**config.mk**
```make
export PLATFORM = ihp-sg13g2
export DESIGN_NAME = sad3_min_tracker
export DESIGN_NICKNAME = d
export VERILOG_FILES = /design/src/rtl/sad3_min_tracker.sv
export SDC_FILE = /design/constraint.sdc
export NUM_CORES = 1
export LEC_CHECK = 0
export BUFFER_PORTS_ARGS = -buffer_cell sg13g2_buf_2
export CORE_ASPECT_RATIO = 0.8
export CORE_MARGIN = 25
export CORE_UTILIZATION = 55
export DETAILED_ROUTE_END_ITERATION = 16
export GPL_TIMING_DRIVEN = 0
export PLACE_DENSITY = 0.89
export SETUP_SLACK_MARGIN = 0.02
export SLEW_MARGIN = 25
export SYNTH_ARGS = -nofsm -noshare
export SYNTH_HDL_FRONTEND = slang
export SYNTH_SLANG_ARGS = --single-unit
```
**constraint.sdc**
```tcl
create_clock -name Clk -period 3.8 [get_ports Clk]
set_input_delay 0.57 -clock Clk [delete_from_list [all_inputs] [get_ports Clk]]
set_output_delay 0.57 -clock Clk [all_outputs]
set_load 0.005 [all_outputs]
```
**src/rtl/sad3_min_tracker.sv**
```systemverilog
// Final SAD stage: reduces four partial SADs to one candidate score and tracks
// the minimum SAD and its index across one search window.
module sad3_min_tracker #(
  parameter int NUM_CANDIDATES = 16,
  parameter int IDX_W          = 8
) (
  input  logic             Clk,
  input  logic             Reset,
  input  logic             Start,
  input  logic             InValid,
  input  logic [31:0]      A2,
  input  logic [31:0]      B2,
  input  logic [31:0]      C2,
  input  logic [31:0]      D2,
  output logic [31:0]      oSAD,
  output logic             oSADValid,
  output logic [31:0]      oMinSAD,
  output logic [IDX_W-1:0] oMinIndex,
  output logic             oBusy,
  output logic             oDone
);

  typedef enum logic [1:0] {
    IDLE  = 2'd0,
    ACCUM = 2'd1,
    DONE  = 2'd2
  } state_t;

  localparam logic [IDX_W-1:0] LAST_INDEX = IDX_W'(NUM_CANDIDATES - 1);

  state_t           state;
  logic [IDX_W-1:0] count;
  logic [33:0]      sumWide;
  logic [31:0]      candSum;

  // Two guard bits hold every possible carry of a four-way 32-bit add.
  always_comb begin
    sumWide = {2'b00, A2} + {2'b00, B2} + {2'b00, C2} + {2'b00, D2};
    candSum = (|sumWide[33:32]) ? 32'hFFFF_FFFF : sumWide[31:0];
  end

  // Start wins in every state, so a restart drops any candidate arriving with it.
  always_ff @(posedge Clk or negedge Reset) begin
    if (!Reset) begin
      state     <= IDLE;
      count     <= '0;
      oSAD      <= '0;
      oSADValid <= 1'b0;
      oMinSAD   <= 32'hFFFF_FFFF;
      oMinIndex <= '0;
      oBusy     <= 1'b0;
      oDone     <= 1'b0;
    end else begin
      oSADValid <= 1'b0;
      oDone     <= 1'b0;
      if (Start) begin
        state     <= ACCUM;
        count     <= '0;
        oMinSAD   <= 32'hFFFF_FFFF;
        oMinIndex <= '0;
        oBusy     <= 1'b1;
      end else begin
        case (state)
          IDLE: begin
            oBusy <= 1'b0;
          end
          ACCUM: begin
            if (InValid) begin
              oSAD      <= candSum;
              oSADValid <= 1'b1;
              if (candSum < oMinSAD) begin
                oMinSAD   <= candSum;
                oMinIndex <= count;
              end
              if (count == LAST_INDEX) begin
                state <= DONE;
                oDone <= 1'b1;
                oBusy <= 1'b0;
              end else begin
                count <= count + 1'b1;
              end
            end
          end
          DONE: begin
            state <= IDLE;
            oBusy <= 1'b0;
          end
          default: begin
            state <= IDLE;
            oBusy <= 1'b0;
          end
        endcase
      end
    end
  end

endmodule

```
==> results of run 1 <==
## placed cells by master, fill, tap and decap left out, types with 25 or more instances in the layout
| cell | n |
|---|---|
| buf_2 | 191 |
| nand3_1 | 84 |
| a21oi_1 | 131 |
| xnor2_1 | 129 |
| nand4_1 | 37 |
| buf_8 | 68 |
| a21o_1 | 43 |
| o21ai_1 | 152 |
| xor2_1 | 45 |
| buf_4 | 33 |
| nand2_1 | 112 |
| or2_1 | 43 |
| buf_1 | 189 |
| a22oi_1 | 33 |
| and3_1 | 25 |
| a221oi_1 | 62 |
| buf_16 | 44 |
| nor2_1 | 133 |
| dfrbpq_1 | 85 |
| inv_1 | 73 |
| a21oi_2 | 37 |
| and2_1 | 66 |
## worst reg2reg max path, stage by stage, from the launching register on
cell,delay [ps]
dfrbpq_1,200
inv_1,70
a22oi_1,90
a221oi_1,170
o21ai_1,150
nand4_1,80
nand4_1,140
nor2_1,120
a221oi_1,110
a221oi_1,210
buf_2,150
nor4_2,60
o21ai_1,170
buf_8,150
buf_16,80
buf_16,70
nand3_1,130
a21oi_2,90
## logic make-up (layout without fill, tap and decap cells)
family | after synthesis | after routing | synth area share (%)
simple gates | 646 | 646 | 27.4
mux | 23 | 23 | 1.95
compound gates | 458 | 458 | 22.7
flops | 85 | 85 | 19.3
xor+xnor | 174 | 174 | 11.7
buf+inv | 282 | 600 | 16.9
## worst min path at each step
stage	depth (start not counted)	slack (ps)	end	startpoint
2_1_floorplan	2	280	oMinSAD[8]	oMinSAD[8]
3_3_place_gp	2	290	oSAD[25]	oSAD[25]
3_5_place_dp	2	290	oSAD[25]	oSAD[25]
4_1_cts	2	300	oMinSAD[8]	oMinSAD[8]
5_1_grt	2	320	oSAD[25]	oSAD[25]
6_report	2	310	oSAD[0]	oSAD[0]
## timing repair
| item | 4_1_cts | 5_1_grt |
|---|---|---|
| setup buffers | 65 | 29 |
| resized for setup | 87 | 22 |
| endpoints found under the setup margin | 46 | 40 |
| endpoints found under the hold margin | 0 | 0 |
| pin swaps | 78 | 41 |
## synth_stat cells (5+ instances only)
| library cell | instances | area, um2 |
|---|---|---|
| mux2_1 | 21 | 381 |
| or3_1 | 12 | 152 |
| nor3_1 | 24 | 218 |
| dfrbpq_1 | 85 | 4160 |
| and2_1 | 67 | 608 |
| and3_1 | 25 | 318 |
| o21ai_1 | 152 | 1380 |
| a21oi_1 | 134 | 1220 |
| a21oi_2 | 34 | 494 |
| a22oi_1 | 33 | 358 |
| buf_16 | 16 | 726 |
| or2_1 | 43 | 390 |
| a21o_1 | 43 | 546 |
| buf_2 | 37 | 336 |
| buf_8 | 49 | 1160 |
| buf_1 | 85 | 617 |
| nand3b_1 | 15 | 191 |
| nand2b_1 | 24 | 218 |
| nand2_1 | 114 | 827 |
| nand4_1 | 37 | 403 |
| a221oi_1 | 62 | 900 |
| buf_4 | 31 | 450 |
| nor4_2 | 5 | 109 |
| xnor2_1 | 129 | 1870 |
| nor2b_1 | 16 | 145 |
| xor2_1 | 45 | 653 |
| nand3_1 | 84 | 762 |
| inv_1 | 62 | 337 |
| or4_1 | 10 | 145 |
| and4_1 | 5 | 72.6 |
| nor2_1 | 135 | 980 |
| nor4_1 | 15 | 163 |
## stage by stage
step / cell area (um2) / power (mW) / worst slack, ps
after floorplan: 21500 / 3.71 / 202
final: 25600 / 6.27 / -362
after global placement: 22800 / 4.27 / -353
after global routing: 25600 / 6.52 / -545
after detailed placement: 23200 / 4.44 / -1260
after CTS: 25200 / 5.97 / -103
## layout make-up
type,count,area [um2],area share (%)
plain buffers,217,3370,13.2
clock buffers,17,749,2.93
clock inverters,11,59.9,0.234
inverters,63,345,1.35
multi-input cells,1301,13800,54.0
flip-flops and latches,85,4160,16.3
repair buffers,292,3080,12.1
## state kept, by name (all words and copies together), names as in the netlist
name	cells
oDone	1
oMinSAD	32
count	8
state	2
oSAD	32
oBusy	1
oSADValid	1
oMinIndex	8
## where the power goes
part,internal [mW],total (mW),switching (mW)
combinational,2.09,4.00,1.91
sequential,1.28,1.32,0.0347
clock,0.639,0.954,0.314
total,4.01,6.27,2.26
## routing by layer
layer	up-vias	share of wire (%)	track usage, %
Metal2	6183	48	28.9
Metal3	796	43	17.9
Metal4	9	8.8	1.03
Metal5	-	0.10	0.0786
Metal1	6441	-	-
==> metrics.md, run 1 <==
| Metric | Value |
|---|---|
| DRT antenna net count | 0 |
| Cells after DPL | 1866 |
| Worst Hold Class | flip-flop to flip-flop |
| CP delay by family, top | simple AND/OR/NAND/NOR gates |
| Clock Tree Root | buf_8 |
| Reg2reg setup slack | 1420 ps |
| Grt total ovfl | 0 |
| Critical Path AT | 4330 ps |
| Startpoint Class | input port |
| Worst path buffer plus inverter count | 13 |
| Syn_area_per_cell | 12.9 um2 |
| Filler cell count in the final layout | 1897 |
| Syn Nets | 1800 |
| First-pass GRT wire length | 85600 um |
| Pre-antenna DRT Iters | 5 |
| Stages on worst setup path | 30 |
| YS warnings | 1 |
| Max Fanout on Critical Path | 8 |
| Violated checks | fanout limit, setup timing |
| MaxCap Viol Count | 0 |
| Post-synth top flop | dfrbpq_1 |
| Final Net Count | 2109 |
| Reg2reg start | oMinSAD[1] |
| Vias | 13400 |
| Max-fanout violation count | 1 |
| Cell Count, Final, Fillers Out | 1986 |
| Antenna fix cells | 0 |
| Synthesized area | 0.0215 mm2 |
| FF-to-FF End | oMinSAD[23] |
| Routability cong. | 0.577 |
| Setup TNS Final | -13010 ps |
| # Taps | 0 |
| Leak pwr | 1020 nW |
| Final HPWL DP | 43200 um |
| Max IR drop VDD | 4.92 mV |
| Max stage delay on crit path | 230 ps |
| Final setup viols | 40 |
| Std cell rows | 46 |
| Hold_buf cts | 0 |
| GRT Total Usage | 11.7% |
| Starting Density | 56.1% |
| Skew final | 13.9 ps |
| Die Wd | 271 um |
| Critical path type | input port to flip-flop |
| CTS Sinks | 85 |
| Final core utilization | 66.6% |
| P&R area growth vs syn | 18.7% |
| Metal4 wire length | 5020 um |
| P per Cell Area | 245 mW/mm2 |
| CP required | 3970 ps |
| Critical path capture point type | flip-flop |
| Cts bufs inserted | 17 |
| Register area share after synthesis | 19.3% |
| Status | finished, violations left |
| Vias per std cell | 6.76 |
| Crit path time final | 4160 ps |
| Post-Route WL | 57300 um |
| FF+latch count, synth | 85 |
| Fin crit share | 110% |
| CTS clk-pin slew, worst paths | 30 ps |
| DRT iter0 DRCs | 1150 |
| Vias in the first global route | 12700 |
| CP startpoint | C2[28] |
| Number of distinct library cells after synthesis | 43 |
| Metal3 wire length | 24500 um |
| Slew margin rel. | 83.2% |
| H-Tree Depth | 4 |
| Worst R2R Path Depth | 17 |
| Worst path slowest cell | or4_2 |
| I/O Pins | 207 |
| CTS tree | built |
| Mapped Cells | 1668 |
| Die Ht | 227 um |
| DRC violations left | 0 |
| Number of port buffers | 140 |
| Worst Hold Slack | 305 ps |
| End point of the critical path | oMinSAD[23] |
| DR WL/cell | 28.9 um |
| CORE AREA | 0.0384 mm2 |
| Final Hold Viols | 0 |
| Slew Limit Fails | 0 |
| Setup ws final | -362 ps |
| Metal2 wire length | 27800 um |
| Initial antenna violation count | 0 |
| Die area | 0.0616 mm2 |
| Largest net degree at the start of global routing | 17 |
| Clock insertion delay at the later pin of the skew report | 300 ps |
| Number of buffers on the longest clock path | 2 |
| Unrepaired setup endpoints after global routing | true |
| Fraction of layout cells with a size suffix above 1 | 20.4% |
| Worst slew pin tran | 422 ps |
| Fmax | 240 MHz |
(Power assumes the default switching activity.)
==> inputs of run 2 (changes only) <==
==> constraint.sdc (replaced) <==
create_clock -name Clk -period 3.8 [get_ports Clk]
set_input_delay 0.38 -clock Clk [delete_from_list [all_inputs] [get_ports Clk]]
set_output_delay 0.38 -clock Clk [all_outputs]
set_load 0.005 [all_outputs]
==> metrics.md, run 2 (same netlist as run 1, synthesis figures left out) <==
| Metric | Value |
|---|---|
| Clock Tree Root | buf_8 (unchanged) |
| P&R area growth vs syn | 18.6% (was 18.7%) |
| CP dominant cell by count | buf_8 |
| Final Hold Viols | 0 (unchanged) |
| # Taps | 0 (unchanged) |
| Violated checks | fanout limit, setup timing (unchanged) |
| Vias per std cell | 6.76 (about the same) |
| Slew margin rel. | 85.2% (was 83.2%) |
| Reg2reg start | oMinSAD[1] (unchanged) |
| Fin crit share | 105% (was 110%) |
| Post-Route WL | 57200 um (was 57300 um) |
| DRT antenna net count | 0 (unchanged) |
| DP Area | 0.0232 mm2 (unchanged) |
| DRT iter0 DRCs | 1047 (was 1150) |
| Crit path time final | 3980 ps (was 4160 ps) |
| Combinational share of power | 64.0% (was 63.8%) |
| Leak pwr | 1020 nW (about the same) |
| Final Net Count | 2104 (was 2109) |
| Max IR drop VDD | 5.43 mV (was 4.92 mV) |
| Internal power | 4.06 mW (was 4.01 mW) |
| Die Ht | 227 um (unchanged) |
| Biggest regs | oMinSAD x32, oSAD x32 (unchanged) |
| Number of port buffers | 140 (unchanged) |
| Cells after DPL | 1866 (unchanged) |
| Setup ws final | -185 ps (was -362 ps) |
| Grt total ovfl | 0 (unchanged) |
| Min-delay src | oSAD[2] (was oSAD[0]) |
| Most frequent cells in the layout | 192 x buf_2, 182 x buf_1, 152 x o21ai_1, 134 x nor2_1, 131 x a21oi_1 (was 191 x buf_2, 189 x buf_1, 152 x o21ai_1, 133 x nor2_1, 131 x a21oi_1) |
| Metal3 wire length | 24300 um (was 24500 um) |
| DR WL/cell | 28.9 um (about the same) |
| Worst path slowest cell | a221oi_1 (was or4_2) |
| Vias in the first global route | 12500 (was 12700) |
| CTS clk-pin slew, worst paths | 30 ps (about the same) |
| Cts bufs inserted | 17 (unchanged) |
| Critical Path AT | 4160 ps (was 4330 ps) |
| Fraction of layout cells with a size suffix above 1 | 20.2% (was 20.4%) |
| Metal4 wire length | 5020 um (unchanged) |
| Unrepaired setup endpoints after global routing | true (unchanged) |
| Starting Density | 56.1% (unchanged) |
| Slew Limit Fails | 0 (unchanged) |
| Status | finished, violations left (unchanged) |
| Total Power | 6.30 mW (was 6.27 mW) |
| Die Wd | 271 um (unchanged) |
| Fmax | 251 MHz (was 240 MHz) |
| Fin area | 0.0255 mm2 (was 0.0256 mm2) |
| Max Fanout on Critical Path | 8 (unchanged) |
| Clock insertion delay at the later pin of the skew report | 300 ps (about the same) |
| I/O Pins | 207 (unchanged) |
| Final core utilization | 66.5% (was 66.6%) |
| Routability cong. | 0.577 (unchanged) |
| CP startpoint | B2[2] (was C2[28]) |
| Cell Count, Final, Fillers Out | 1981 (was 1986) |
| Metal2 wire length | 27800 um (about the same) |
| Sequential share of power | 20.9% (was 21.0%) |
| DRC violations left | 0 (unchanged) |
| Max-fanout violation count | 1 (unchanged) |
| Worst Hold Class | flip-flop to flip-flop (unchanged) |
| CORE AREA | 0.0384 mm2 (unchanged) |
| Std cell rows | 46 (unchanged) |
| Vias | 13400 (about the same) |
| P per Cell Area | 247 mW/mm2 (was 245 mW/mm2) |
| Skew final | 11.8 ps (was 13.9 ps) |
| Critical path capture point type | flip-flop (unchanged) |
| Final setup viols | 40 (unchanged) |
| Antenna fix cells | 0 (unchanged) |
| CTS Sinks | 85 (unchanged) |
| Top Metal Used | Metal5 (unchanged) |
| Worst slew pin tran | 372 ps (was 422 ps) |
| Number of buffers on the longest clock path | 2 (unchanged) |
| H-Tree Depth | 4 (unchanged) |
| Largest net degree at the start of global routing | 17 (unchanged) |
| Clk network pwr share | 15.1% (was 15.2%) |
| CTS tree | built (unchanged) |
| Net Switching | 2.24 mW (was 2.26 mW) |
| Worst Hold Slack | 307 ps (was 305 ps) |
| Sw frac | 35.6% (was 36.1%) |
| CP required | 3970 ps (about the same) |
| First-pass GRT wire length | 82500 um (was 85600 um) |
| MaxCap Viol Count | 0 (unchanged) |
| Critical path type | input port to flip-flop (unchanged) |
| Startpoint Class | input port (unchanged) |
| Final HPWL DP | 43200 um (unchanged) |
| Pre-antenna DRT Iters | 5 (unchanged) |
| GRT Total Usage | 11.1% (was 11.7%) |
| Die area | 0.0616 mm2 (unchanged) |
| Max stage delay on crit path | 210 ps (was 230 ps) |
| Commonest non-fill, non-tap cell in the layout | buf_2 (unchanged) |
| Initial antenna violation count | 0 (unchanged) |
## run 2: changes by cell type in the layout (fill, tap and decap cells not counted), moves of 2 or more
cell / previous run / this run
nor4_2: 8 / 6
buf_1: 189 / 182
nand2_1: 112 / 114
nand2_2: 5 / 3
buf_8: 68 / 66
nor4_1: 12 / 14
buf_16: 44 / 46
## run 2: metrics by stage
stage / setup slack, ps / setup TNS, ps
6_report: -185 / -5420
5_1_grt: -409 / -13930
4_1_cts: 23.4 / 0
3_5_place_dp: -1070 / -41250
3_3_place_gp: -163 / -5710
2_1_floorplan: 392 / 0
## run 2: area by class of cell
cell class | count | area, um2
sequential | 85 | 4160
clock buffer | 17 | 749
timing repair buffer | 286 | 3040
inverter | 63 | 345
multi-input combinational | 1301 | 13800
clock inverter | 11 | 59.9
buffer | 218 | 3430
fill | 1886 | 12800
## run 2: power by group through the flow
stage                     Sequential, mW  Clock, mW  Combinational [mW]
after floorplan                     1.32          0                2.40
after global placement              1.32          0                2.95
after detailed placement            1.32          0                3.12
after CTS                           1.31      0.946                3.40
after global routing                1.32      0.983                4.27
final                               1.32      0.952                4.04
## run 2: final timing paths
kind	endpoint	slack [ps]	depth (start not counted)
max	oMinIndex[5]	-180	31
min in group asynchronous	oSAD[3]	410	2
min reg2reg	oSAD[2]	310	2
max reg2reg	oMinSAD[23]	1440	17
max in group asynchronous	oSAD[10]	2610	5
min	oSAD[2]	310	2
## run 2: worst max-delay path: cells and delay by family
| family | cells | cell delay, ps |
|---|---|---|
| buf+inv | 14 | 1440 |
| xor+xnor | 2 | 320 |
| simple gates | 8 | 1130 |
| compound gates | 7 | 880 |
## run 2: timing repair
action | in CTS | in global routing
setup endpoints to repair | 41 | 40
resized for setup | 52 | 53
pin swaps | 54 | 85
hold buffers | 0 | 0
setup buffers | 44 | 44
## run 2: metal layers
layer / vias up / track usage (%)
Metal1: 6427 / -
Metal2: 6158 / 27.2
Metal3: 786 / 17.7
Metal4: 24 / 0.731
Metal5: - / 0
==> inputs of run 3 (changes only) <==
Settings changed: ABC_AREA set to 1, CORE_UTILIZATION 55 to 51, PLACE_DENSITY 0.89 to 0.88.
==> metrics.md, run 3 <==
| Metric | Value |
|---|---|
| Status | finished, violations left (unchanged) |
| Violated checks | fanout limit, setup timing (unchanged) |
| Syn Nets | 1259 (was 1800) |
| DRT antenna net count | 0 (unchanged) |
| CORE AREA | 0.0264 mm2 (was 0.0384 mm2) |
| Max IR drop VDD | 3.53 mV (was 5.43 mV) |
| Synth top cells by count | 155 x nand2_1, 118 x nor2_1, 109 x xnor2_1 (was 152 x o21ai_1, 135 x nor2_1, 134 x a21oi_1) |
| DP Area | 0.0161 mm2 (was 0.0232 mm2) |
| Hold Path Stages | 2 (unchanged) |
| Worst path slowest cell | nor2_1 (was a221oi_1) |
| # Taps | 0 (unchanged) |
| Final setup viols | 40 (unchanged) |
| Slew Limit Fails | 0 (unchanged) |
| Initial antenna violation count | 0 (unchanged) |
| Unrepaired setup endpoints after global routing | true (unchanged) |
| Die Ht | 198 um (was 227 um) |
| Setup ws final | -651 ps (was -185 ps) |
| Number of distinct library cells after synthesis | 33 (was 43) |
| P&R area growth vs syn | 30.2% (was 18.6%) |
| Number of port buffers | 205 (was 140) |
| MaxCap Viol Count | 0 (unchanged) |
| Worst R2R Path Depth | 9 (was 17) |
| Grt total ovfl | 0 (unchanged) |
| Ranking of synthesized cells by area | dfrbpq_1 30%, xnor2_1 11%, nand2_1 8.1% (was dfrbpq_1 19%, xnor2_1 8.7%, o21ai_1 6.4%) |
| Std cell rows | 38 (was 46) |
| CP dominant cell by count | nand2_2 (was buf_8) |
| Total Power | 4.36 mW (was 6.30 mW) |
| Reg2reg setup slack | 2080 ps (was 1440 ps) |
| Cells after DPL | 1377 (was 1866) |
| Synthesized area | 0.0139 mm2 (was 0.0215 mm2) |
| CTS clk-pin slew, worst paths | 30 ps (about the same) |
| Largest net degree at the start of global routing | 17 (unchanged) |
| Max stage delay on crit path | 150 ps (was 210 ps) |
| Final Net Count | 1613 (was 2104) |
| Slew margin rel. | 59.5% (was 85.2%) |
| Number of buffers on the longest clock path | 2 (unchanged) |
| Fin area | 0.0181 mm2 (was 0.0255 mm2) |
| CTS tree | built (unchanged) |
| Min-delay src | oBusy (was oSAD[2]) |
| Critical path capture point type | flip-flop (unchanged) |
| Max-fanout violation count | 1 (unchanged) |
| CTS Sinks | 85 (unchanged) |
| Clock insertion delay at the later pin of the skew report | 300 ps (about the same) |
| YS warnings | 1 (unchanged) |
| CP required | 3970 ps (about the same) |
| Cts bufs inserted | 17 (unchanged) |
| P per Cell Area | 242 mW/mm2 (was 247 mW/mm2) |
| H-Tree Depth | 4 (unchanged) |
| DRC violations left | 0 (unchanged) |
| FF-to-FF End | oSAD[21] (was oMinSAD[23]) |
| Worst Hold Slack | 297 ps (was 307 ps) |
| Antenna fix cells | 0 (unchanged) |
| Mapped Cells | 1127 (was 1668) |
| Pre-antenna DRT Iters | 5 (unchanged) |
| Post-Route WL | 36500 um (was 57200 um) |
| Vias in the first global route | 8524 (was 12500) |
| Syn_area_per_cell | 12.3 um2 (was 12.9 um2) |
| Place WS | -1660 ps (was -1070 ps) |
| Biggest regs | oMinSAD x32, oSAD x32 (unchanged) |
| Hold Path Sink | oBusy (was oSAD[2]) |
| Cell Count, Final, Fillers Out | 1490 (was 1981) |
| Die Wd | 234 um (was 271 um) |
| Fin crit share | 117% (was 105%) |
| Startpoint Class | input port (unchanged) |
| Synth area leader | dfrbpq_1 (unchanged) |
| GRT Total Usage | 10.2% (was 11.1%) |
| Final HPWL DP | 28000 um (was 43200 um) |
| Most frequent cells in the layout | 220 x buf_2, 144 x nand2_1, 121 x buf_1, 116 x inv_1, 111 x nor2_1 (was 192 x buf_2, 182 x buf_1, 152 x o21ai_1, 134 x nor2_1, 131 x a21oi_1) |
| Crit path time final | 4450 ps (was 3980 ps) |
| Register area share after synthesis | 30.0% (was 19.3%) |
| Critical Path AT | 4620 ps (was 4160 ps) |
| Fmax | 225 MHz (was 251 MHz) |
| Routability cong. | 0.547 (was 0.577) |
| Final Hold Viols | 0 (unchanged) |
| Critical path type | input port to flip-flop (unchanged) |
| Leak pwr | 657 nW (was 1020 nW) |
| Vias | 8496 (was 13400) |
| Hold_buf cts | 0 (unchanged) |
| Reg2reg start | state[0] (was oMinSAD[1]) |
| DR WL/cell | 24.5 um (was 28.9 um) |
| Count leader, synth | nand2_1 (was o21ai_1) |
| DRT iter0 DRCs | 489 (was 1047) |
| Post-synth top flop | dfrbpq_1 (unchanged) |
| Fraction of layout cells with a size suffix above 1 | 27.2% (was 20.2%) |
| I/O Pins | 207 (unchanged) |
| Starting Density | 52.5% (was 56.1%) |
| Top cell type's share of synthesized area | 30.0% (was 19.3%) |
| FF+latch count, synth | 85 (unchanged) |
| Max Fanout on Critical Path | 8 (unchanged) |
| Clock Tree Root | buf_8 (unchanged) |
| Skew final | 11.6 ps (was 11.8 ps) |
| Die area | 0.0463 mm2 (was 0.0616 mm2) |
| First-pass GRT wire length | 55400 um (was 82500 um) |
| Commonest non-fill, non-tap cell in the layout | buf_2 (unchanged) |
| Worst slew pin tran | 1010 ps (was 372 ps) |
| Worst Hold Class | flip-flop to flip-flop (unchanged) |
| Vias per std cell | 5.70 (was 6.76) |
## run 3: changes by cell type in the layout (fill, tap and decap cells not counted), sizes merged, moves of 62 or more
cell,before,now
a221oi,62,0
nand2,117,248
o21ai,152,40
and2,68,5
a21oi,168,102
buf,520,385
## run 3: area by class of cell
| class | instances | area, um2 |
|---|---|---|
| inverter | 115 | 655 |
| clock buffer | 17 | 749 |
| fill | 1316 | 8350 |
| buffer | 32 | 403 |
| timing repair buffer | 336 | 3280 |
| sequential | 85 | 4160 |
| clock inverter | 11 | 59.9 |
| multi-input combinational | 894 | 8740 |
## run 3: kinds of logic after synthesis
logic type | share of synthesized area, %
xor+xnor | 13.2
compound gates | 10.2
simple gates | 39.1
flops | 30.0
buf+inv | 7.51
## run 3: repair_timing
action                                  CTS  global route
gates cloned                              0             0
setup buffers                            81            27
pin swaps                                21            30
endpoints found under the setup margin   53            43
gates resized for setup                  50            30
## run 3: how the worst max path moves through the flow
| stage | from | to | slack, ps | depth (start not counted) |
|---|---|---|---|---|
| 2_1_floorplan | A2[0] | oMinSAD[31] | 110 | 50 |
| 3_3_place_gp | B2[2] | oMinIndex[4] | -480 | 49 |
| 3_5_place_dp | A2[1] | oMinSAD[21] | -1660 | 53 |
| 4_1_cts | A2[1] | oMinSAD[14] | -470 | 58 |
| 5_1_grt | A2[2] | oMinSAD[9] | -940 | 54 |
| 6_report | B2[1] | oMinSAD[9] | -650 | 54 |
## run 3: stage by stage
step / util, % / setup TNS, ps
after detailed placement: 60.8 / -69640
after global routing: 68.4 / -35320
after floorplan: - / 0
final: 68.4 / -23500
after global placement: 59.6 / -18590
after CTS: 67.1 / -16900
## run 3: report_power, final
group          internal, mW  switching [mW]
clock network         0.638           0.293
registers              1.36          0.0533
logic                 0.944            1.08
## run 3: critical path, delay by kind of cell
| family | cells | cell delay (ps) |
|---|---|---|
| buffers and inverters | 12 | 910 |
| AND/OR/NAND/NOR | 41 | 3220 |
| AO/OA/AOI/OAI | 1 | 130 |
## run 3: metal layers
| metal | wire [um] | vias to the layer above | part of all wire [%] | track usage, % |
|---|---|---|---|---|
| Metal1 | - | 4415 | - | - |
| Metal4 | 2070 | 2 | 5.7 | 0.612 |
| Metal2 | 19200 | 3776 | 52 | 25.5 |
| Metal5 | 12 | - | 0.033 | 0 |
| Metal3 | 15300 | 303 | 42 | 15.8 |
